File: src/rtl/libmemif_pkg.sv
// Shared DRAM-interface constants and types for the memory request path.
package libmemif;

   localparam int unsigned MEM_ADDR_W     = 26;
   localparam int unsigned MEM_DATA_W     = 128;
   localparam int unsigned MEM_LINE_BEATS = 2;

   typedef struct packed {
      logic clk;
   } iu_clk_type;

   typedef enum logic {
      ARB_IDLE,
      ARB_WR2
   } arb_state_type;

endpackage

File: src/rtl/mem_tag_fifo.sv
// Client-id FIFO recording the issuer of each outstanding DRAM read, oldest at head.
module mem_tag_fifo
   import libmemif::*;
#(
   parameter int unsigned DEPTH = 8,
   parameter int unsigned IDW   = 2
) (
   input  iu_clk_type     gclk,
   input  logic           rst,
   input  logic           push,
   input  logic           pop,
   input  logic [IDW-1:0] din,
   output logic           full,
   output logic           empty,
   output logic [IDW-1:0] head
);

   localparam int unsigned PW = $clog2(DEPTH);

   logic           clk;
   logic [IDW-1:0] mem [DEPTH];
   logic [PW-1:0]  wr_ptr;
   logic [PW-1:0]  rd_ptr;
   logic [PW:0]    count;

   assign clk = gclk.clk;

   // Storage needs no reset; only pointers and occupancy define validity.
   always_ff @(posedge clk) begin
      if (push) mem[wr_ptr] <= din;
   end

   always_ff @(posedge clk) begin
      if (rst) begin
         wr_ptr <= '0;
         rd_ptr <= '0;
         count  <= '0;
      end else begin
         if (push) wr_ptr <= wr_ptr + PW'(1);
         if (pop)  rd_ptr <= rd_ptr + PW'(1);
         if (push && !pop)      count <= count + (PW+1)'(1);
         else if (pop && !push) count <= count - (PW+1)'(1);
      end
   end

   assign full  = (count == (PW+1)'(DEPTH));
   assign empty = (count == '0);
   assign head  = mem[rd_ptr];

endmodule

File: src/rtl/mem_req_arbiter.sv
// Round-robin arbiter sharing one DRAM request/response port among NCLIENT requesters,
// keeping two-beat writes atomic and routing read responses back in issue order.
module mem_req_arbiter
   import libmemif::*;
#(
   parameter int unsigned NCLIENT   = 3,
   parameter int unsigned TAG_DEPTH = 8
) (
   input  iu_clk_type                               gclk,
   input  logic                                     rst,
   input  logic [NCLIENT-1:0]                       req_val,
   input  logic [NCLIENT-1:0]                       req_rw,
   input  logic [NCLIENT-1:0][MEM_ADDR_W-1:0]       req_addr,
   input  logic [NCLIENT-1:0][MEM_DATA_W-1:0]       req_data,
   output logic [NCLIENT-1:0]                       req_rdy,
   output logic [NCLIENT-1:0]                       resp_val,
   output logic [MEM_DATA_W-1:0]                    resp_data,
   output logic                                     mem_req_val,
   input  logic                                     mem_req_rdy,
   output logic                                     mem_req_rw,
   output logic [MEM_ADDR_W-1:0]                    mem_req_addr,
   output logic [MEM_DATA_W-1:0]                    mem_req_data,
   input  logic                                     mem_resp_val,
   input  logic [MEM_DATA_W-1:0]                    mem_resp_data,
   output logic                                     resp_err
);

   localparam int unsigned IDW = (NCLIENT > 1) ? $clog2(NCLIENT) : 1;

   logic          clk;
   arb_state_type state, state_nxt;
   logic [IDW-1:0] lock_g, lock_nxt;
   logic [IDW-1:0] rr_ptr, rr_nxt;
   logic           rbeat, rbeat_nxt;
   logic           err_nxt;
   logic [IDW-1:0] g;
   logic [IDW-1:0] cand;
   logic           eligible;
   logic           accept;
   logic           push, pop;
   logic           full, empty;
   logic [IDW-1:0] head;

   assign clk = gclk.clk;

   function automatic logic [IDW-1:0] next_id(input logic [IDW-1:0] id);
      return (32'(id) == NCLIENT - 1) ? '0 : id + IDW'(1);
   endfunction

   // Winner selection: locked client during WR2, otherwise first eligible from rr_ptr.
   always_comb begin
      g        = rr_ptr;
      cand     = '0;
      eligible = 1'b0;
      if (state == ARB_WR2) begin
         g        = lock_g;
         eligible = req_val[lock_g];
      end else begin
         for (int unsigned i = 0; i < NCLIENT; i++) begin
            cand = IDW'((32'(rr_ptr) + i) % NCLIENT);
            if (!eligible && req_val[cand] && (req_rw[cand] || !full)) begin
               eligible = 1'b1;
               g        = cand;
            end
         end
      end
   end

   assign mem_req_val  = eligible & ~rst;
   assign accept       = mem_req_val & mem_req_rdy;
   assign mem_req_rw   = rst ? 1'b0 : req_rw[g];
   assign mem_req_addr = rst ? '0 : req_addr[g];
   assign mem_req_data = rst ? '0 : req_data[g];

   always_comb begin
      req_rdy = '0;
      if (accept) req_rdy[g] = 1'b1;
   end

   assign push = accept & (state == ARB_IDLE) & ~req_rw[g];
   assign pop  = mem_resp_val & ~empty & rbeat;

   assign resp_data = mem_resp_data;

   always_comb begin
      resp_val = '0;
      if (mem_resp_val && !empty && !rst) resp_val[head] = 1'b1;
   end

   always_ff @(posedge clk) begin
      if (rst) begin
         state    <= ARB_IDLE;
         lock_g   <= '0;
         rr_ptr   <= '0;
         rbeat    <= 1'b0;
         resp_err <= 1'b0;
      end else begin
         state    <= state_nxt;
         lock_g   <= lock_nxt;
         rr_ptr   <= rr_nxt;
         rbeat    <= rbeat_nxt;
         resp_err <= err_nxt;
      end
   end

   // rr_ptr moves only when a whole transaction completes, never on write beat 0.
   always_comb begin
      state_nxt = state;
      lock_nxt  = lock_g;
      rr_nxt    = rr_ptr;
      rbeat_nxt = rbeat;
      err_nxt   = resp_err;
      case (state)
         ARB_IDLE: begin
            if (accept) begin
               if (req_rw[g]) begin
                  state_nxt = ARB_WR2;
                  lock_nxt  = g;
               end else begin
                  rr_nxt = next_id(g);
               end
            end
         end
         ARB_WR2: begin
            if (accept) begin
               state_nxt = ARB_IDLE;
               rr_nxt    = next_id(g);
            end
         end
         default: state_nxt = ARB_IDLE;
      endcase
      if (mem_resp_val) begin
         if (empty) err_nxt   = 1'b1;
         else       rbeat_nxt = ~rbeat;
      end
   end

   mem_tag_fifo #(
      .DEPTH (TAG_DEPTH),
      .IDW   (IDW)
   ) u_tag_fifo (
      .gclk  (gclk),
      .rst   (rst),
      .push  (push),
      .pop   (pop),
      .din   (g),
      .full  (full),
      .empty (empty),
      .head  (head)
   );

endmodule

File: config.mk
export PLATFORM = asap7
export DESIGN_NAME = mem_req_arbiter
export DESIGN_NICKNAME = d
export VERILOG_FILES = /design/src/rtl/libmemif_pkg.sv /design/src/rtl/mem_tag_fifo.sv /design/src/rtl/mem_req_arbiter.sv
export SDC_FILE = /design/constraint.sdc
export NUM_CORES = 1
export LEC_CHECK = 0
export BUFFER_PORTS_ARGS = -buffer_cell BUFx2_ASAP7_75t_R
export CORE_AREA = 0.5 0.5 30.3 30.5
export CORNER = WC
export CTS_CLUSTER_SIZE = 10
export DETAILED_ROUTE_END_ITERATION = 10
export DIE_AREA = 0 0 30.8 31
export PLACE_DENSITY = 0.36
export SYNTH_ARGS = -nofsm -noshare
export SYNTH_HDL_FRONTEND = slang
export SYNTH_HIERARCHICAL = 1
export SYNTH_MINIMUM_KEEP_SIZE = 0
export SYNTH_SLANG_ARGS = --single-unit
File: constraint.sdc
# times in ps, capacitances in fF
create_clock -name gclk -period 697 [get_ports gclk]
set_input_delay 104.55 -clock gclk [delete_from_list [all_inputs] [get_ports gclk]]
set_output_delay 104.55 -clock gclk [all_outputs]
set_load 3 [all_outputs]
=== After elaboration in Yosys (flattened, before gate mapping) ===
Memories as Yosys holds them, arrays and structs flattened. A register that Yosys moved wholly into a read port is not among the register bits.
Index checks and enable logic that the tools add are counted.

* Add/sub/neg operators: 7
* Divide/modulo/power cells: 3
* Magnitude comparators: 8
* Equal/unequal tests: 5
* Mux-type cells: 54
* Bitwise logic cells: 11
* Reduce and logical (&&, ||, !) cells: 27

{| class="wikitable"
|+ Operators by type and width
! cell !! count
|-
| $bmux 128 s2 || 1
|-
| $mux 128 || 2
|-
| $mod 32x2->32 const B || 2
|-
| $bmux 26 s2 || 1
|-
| $mux 26 || 2
|-
| $mod 2x2->32 const B || 1
|-
| $mux 1 || 22
|-
| $lt 2x3->1 const B || 6
|-
| $bmux 1 s2 || 8
|-
| $mux 2 || 8
|-
| $mux 3 || 4
|-
| $logic_and 1x1->1 || 11
|-
| $mux 4 || 2
|-
| $logic_not 1->1 || 7
|-
| $add 3x1->3 const B || 2
|-
| $and 1x1->1 || 6
|-
| $reduce_and 3->1 || 2
|-
| $not 1->1 || 5
|-
| $add 4x1->4 const B || 1
|-
| $demux 1 s2 || 2
|-
| $eq 4x4->1 const B || 1
|-
| $ge 2x1->1 const B || 2
|-
| $logic_not 4->1 || 1
|-
| $ne 2x2->1 const B || 2
|-
| other kinds (11) || 14
|}

* Bits in registers: 17
* Bits in writable memories: 16
* Input port bits: 600
* Word-level logic and storage cells: 124
* Memories kept: 1

{| class="wikitable"
|+ Memories
! name !! depth !! width !! rd ports !! clocked after Yosys merged registers in !! wr ports !! RTL line !! text
|-
| u_tag_fifo.mem || 8 || 2 || 1 || 1 || 1 || mem_tag_fifo.sv:21 || <nowiki>logic [IDW-1:0] mem [DEPTH];</nowiki>
|}

=== Depth between registers and ports, before layout ===
* Depth after elaboration: 25
* Mapped depth: 19

=== Modules after synthesis ===
Netlist, hierarchy kept.

{| class="wikitable"
|+ Modules (own cells, without submodules)
! module !! instances !! cells an instance !! area each (µm²)
|-
| mem_req_arbiter || 1 || 1159 || 106.580
|-
| mem_tag_fifo || 1 || 153 || 19.873
|}

=== Worst setup path after synthesis ===
No wires, ideal clock.

* Path kind: reg-to-reg
* Start point: register u_tag_fifo.count[2]
* End point: register u_tag_fifo.count[2]
* Library setup time: 28.3 ps
* Arrival: 773.8 ps
* Slack: -105.0 ps
* Cell stages (with the launch flop): 17
* Buffers on the path: 2
* Path through: DFFHQNx1 AND4x1 AND2x2 AOI22x1 AOI211x1 OR3x1 AO31x2 OR3x1 OA33x2 BUFx3 NOR3x1 BUFx6f NAND2x1 FAx1 AO21x1 AND3x1 OA21x2

* Cells in the longest elaborated chain, start to end: 23

{| class="wikitable"
|+ Ends and longest elaborated chain
! element !! RTL line !! text
|-
| start: declaration || mem_tag_fifo.sv:24 || <nowiki>logic [PW:0] count;</nowiki>
|-
| start signal: assignment || mem_tag_fifo.sv:41 || <nowiki>if (push && !pop) count <= count + (PW+1)'(1);</nowiki>
|-
| start signal: assignment || mem_tag_fifo.sv:42 || <nowiki>else if (pop && !push) count <= count - (PW+1)'(1);</nowiki>
|-
| $eq 4x4->1 * || mem_tag_fifo.sv:46 || <nowiki>assign full = (count == (PW+1)'(DEPTH));</nowiki>
|-
| via full || mem_req_arbiter.sv:41 || <nowiki>logic full, empty;</nowiki>
|-
| $logic_not 1->1 * || mem_req_arbiter.sv:61 || <nowiki>if (!eligible && req_val[cand] && (req_rw[cand] || !full)) begin</nowiki>
|-
| $logic_or 1x1->1 || mem_req_arbiter.sv:61 ||
|-
| $logic_and 1x1->1 || mem_req_arbiter.sv:61 ||
|-
| $mux 1 || mem_req_arbiter.sv:61 ||
|-
| $mux 1 || mem_req_arbiter.sv:55 || <nowiki>if (state == ARB_WR2) begin</nowiki>
|-
| $logic_not 1->1 || mem_req_arbiter.sv:61 ||
|-
| [... 9 more ...] || - ||
|-
| $bmux 1 s2 / $and 1x1->1 (equally long branches) || mem_req_arbiter.sv:80, mem_req_arbiter.sv:69 ||
|-
| $mux 1 (not written as such) / $and 1x1->1 (equally long branches) || mem_req_arbiter.sv:80, mem_req_arbiter.sv:70 ||
|-
| $not 1->1 / $and 1x1->1 (equally long branches) || mem_req_arbiter.sv:80 || <nowiki>assign push = accept & (state == ARB_IDLE) & ~req_rw[g];</nowiki>
|-
| $and 1x1->1 * || mem_req_arbiter.sv:80 ||
|-
| via push || mem_req_arbiter.sv:40 || <nowiki>logic push, pop;</nowiki>
|-
| $logic_not 1->1 || mem_tag_fifo.sv:42 ||
|-
| $logic_and 1x1->1 || mem_tag_fifo.sv:42 ||
|-
| $reduce_bool 2->1 (no line) || - ||
|}

The timed path passes the listed nets; every way through them passes the cells marked *. The select of a mux whose other input is x is not followed.
A chain may end at the register's enable or synchronous reset.

=== Final worst setup path ===
* Start point: register u_tag_fifo.count[3]
* End point: output port mem_req_addr[11]

* Cells in the longest elaborated chain, start to end: 19

{| class="wikitable"
|+ Ends and longest elaborated chain
! element !! RTL line !! text
|-
| $eq 4x4->1 * || mem_tag_fifo.sv:46 ||
|-
| via full || mem_req_arbiter.sv:41 ||
|-
| $logic_not 1->1 * || mem_req_arbiter.sv:61 ||
|-
| $logic_or 1x1->1 || mem_req_arbiter.sv:61 ||
|-
| $logic_and 1x1->1 || mem_req_arbiter.sv:61 ||
|-
| $mux 1 || mem_req_arbiter.sv:61 ||
|-
| $mux 1 || mem_req_arbiter.sv:55 ||
|-
| $logic_not 1->1 || mem_req_arbiter.sv:61 ||
|-
| [... 3 more ...] || - ||
|-
| $mux 1 || mem_req_arbiter.sv:55 ||
|-
| $logic_not 1->1 || mem_req_arbiter.sv:61 ||
|-
| $logic_and 1x1->1 (2 in series) || mem_req_arbiter.sv:61 ||
|-
| $mux 2 * || mem_req_arbiter.sv:61 ||
|-
| $mux 2 * || mem_req_arbiter.sv:55 ||
|-
| $bmux 26 s2 * || mem_req_arbiter.sv:72 || <nowiki>assign mem_req_addr = rst ? '0 : req_addr[g];</nowiki>
|-
| $mux 26 (not written as such) * || mem_req_arbiter.sv:72 ||
|-
| $mux 26 * || mem_req_arbiter.sv:72 ||
|-
| end: declaration || mem_req_arbiter.sv:21 || <nowiki>output logic [MEM_ADDR_W-1:0] mem_req_addr,</nowiki>
|}

Marks and branches as above.

==> impl_metrics.json <==
{
  "status": "complete, but fails checks",
  "violations": "setup timing",
  "hold_buffers": 0,
  "yosys_warnings": 33,
  "cts.sinks": 36,
  "grtUsageTotal": 0.0795,
  "synthCells": 1312,
  "root_buffer": "BUFx8",
  "synth.area.top_cells": "OA21x2, AND3x1, BUFx2",
  "die_area_um2": 955,
  "die_w_um": 30.8,
  "slew_viol_final": 0,
  "ant_nets": 0,
  "fin_util": 0.238,
  "async_flop_share": 0,
  "syn_to_final_growth_pct": 66.2,
  "num_vias": 14900,
  "coreArea_um2": 884,
  "avgRoutedWirePerCell_um": 3.17,
  "synth_seq_cells": 36,
  "setup_slack_ps": -137,
  "setup_viol": 185,
  "dr.pass1.iters": 4,
  "syn-mean-instance-area_um2": 0.0964,
  "tightest_slew_ps": 282,
  "syn-cell-area_um2": 126,
  "overflow": 0,
  "critical_path_class": "reg2out",
  "initial_utilization": 0.143,
  "totalWireLength_um": 6860,
  "netlist.area_leader.share": 0.262,
  "ys.flop_type": "DFFHQNx1",
  "gp_congestion": 0.595,
  "antennaDiodeCount": 0,
  "fin_nets": 2491,
  "crit_path_start_kind": "flop",
  "maxSlewHeadroom": 0.120,
  "numPortBuffers": 634,
  "grt_pass1_vias": 14200,
  "critPathMaxFanout": 7,
  "htree_levels": 2,
  "cp.arrival_ps": 729,
  "grt_pass1_wl_um": 9250,
  "cap_violations": 0,
  "yosys.area.top_type": "OA21x2",
  "drive_gt1_frac": 0.737,
  "fmax_mhz": 1200,
  "fp.dieH_um": 31,
  "first_iter_violations": 235,
  "routed_via_density": 6.86,
  "fin_crit_sh": 1.20,
  "ioPinCount": 891,
  "rsz0062_at_grt": "true",
  "grt_start_max_net_pins": 70,
  "seq_area_frac_synth": 0.0830,
  "dpl.hpwl_um": 5240,
  "clock_latency_ps": 68,
  "fp-row-count": 110,
  "hold_path.class": "in2reg",
  "hold_violations": 0,
  "cp_data_required_time_ps": 592,
  "skew_ps": 3.28,
  "netlist-cell-type-count": 42,
  "cts_tree": "built",
  "cts_max_path_buffers": 2,
  "clkTransAtPathRegs_ps": 24,
  "numCtsBuffers": 5,
  "drc": 0,
  "period_needed_ps": 834,
  "yosysMostFrequentCell": "OA21x2",
  "synth_fp_nets": 1913,
  "ys_top_cells_by_count": "OA21x2, AND3x1, BUFx2",
  "crit_path_end_kind": "primary output"
}
-- cells by family after synthesis --
| family | share of synthesized area |
|---|---|
| AO/OA/AOI/OAI | 0.325 |
| adder cells (fa/ha/maj) | 0.00161 |
| buffers and inverters | 0.177 |
| AND/OR/NAND/NOR | 0.407 |
| XOR/XNOR | 0.00646 |
| flip-flops | 0.0830 |
-- critical path, stage by stage (launching register included) --
cell and delay, ps:
DFFHQNx1 82, INVx1 24, AND4x2 62, OA211x2 51
OR3x1 36, OAI21x1 33, NAND2x1 37, OA31x2 51
AND2x6 50, BUFx12f 34, INVx11 12, BUFx6f 39
AND2x2 32, OA21x2 35, OA21x2 36, BUFx2 36
-- path summary, 6_finish.rpt --
path / start / end / slack (ps) / depth (start not counted)
worst max register to register: u_tag_fifo/count[3] / u_tag_fifo/count[2] / -110 / 19
worst min register to register: u_tag_fifo/mem[1][1] / u_tag_fifo/mem[1][1] / 98 / 2
worst max-delay path: u_tag_fifo/count[3] / mem_req_addr[11] / -137 / 15
worst min-delay path: mem_req_rdy / state / 83 / 3
-- timing repair --
action | in CTS | in global routing
cloned | 13 | 13
pin swaps | 89 | 57
setup buffers | 20 | 10
endpoints found under the setup margin | 179 | 186
resized for setup | 378 | 148
-- metal layers --
metal	up-vias	global-route usage	wire length (um)
M7	-	0	0
M6	2	0.00809	65
M5	90	0.0466	694
M4	490	0.0316	731
M3	1029	0.138	2810
M2	7672	0.173	2550
M1	5588	-	-
-- flip-flops by register name, indices dropped and copies added (netlist names), named ones only --
| register | count |
|---|---|
| lock_g | 2 |
| rbeat | 1 |
| resp_err | 1 |
| rr_ptr | 2 |
| state | 1 |
| u_tag_fifo/count | 4 |
| u_tag_fifo/mem | 16 |
| u_tag_fifo/rd_ptr | 3 |
| u_tag_fifo/wr_ptr | 3 |
-- cell usage in the layout, fill, tap and decap left out, types with 3 or more instances in the layout --
master,count
INVx11,4
AND4x2,4
NAND2x1,32
OR4x2,4
AO21x1,20
BUFx2,561
NOR2x1,12
OA21x2,324
AND2x4,147
OR2x2,4
OR3x1,10
BUFx8,5
INVx1,27
BUFx4f,12
BUFx3,37
AND4x1,5
INVx2,6
AO21x2,4
NAND2x2,3
AOI21x1,8
AOI211x1,6
OA211x2,9
BUFx12f,60
AND3x1,316
OAI21x1,7
INVx5,3
AND2x2,28
DFFHQNx1,36
OR4x1,3
BUFx6f,155
BUFx10,3
-- metrics by stage --
stage / area, um^2 / worst slack [ps] / TNS, ps / hold WS [ps] / instances
final: 210 / -137 / -21656 / 83.3 / 2167
after global routing: 210 / -164 / -26725 / 83.7 / 2167
after CTS: 202 / -138 / -21363 / 82.4 / 2147
after detailed placement: 182 / -94.9 / -13574 / 98.0 / 2106
after global placement: 182 / -94.3 / -13192 / 97.6 / 2106
after floorplan: 136 / -90.5 / -3058 / 94.5 / 1312
-- cell type report --
class	count	area, um^2
inverter	38	2.17
clock buffer	7	1.28
multi-input combinational	976	103
fill	4107	674
timing repair inverter	5	0.816
timing repair buffer	828	84.5
tap	276	8.05
clock inverter	1	0.102
sequential	36	10.5
Power is left out: the tool's default activity adds up to more than one toggle a clock period on the data nets, which glitch-free logic cannot reach.
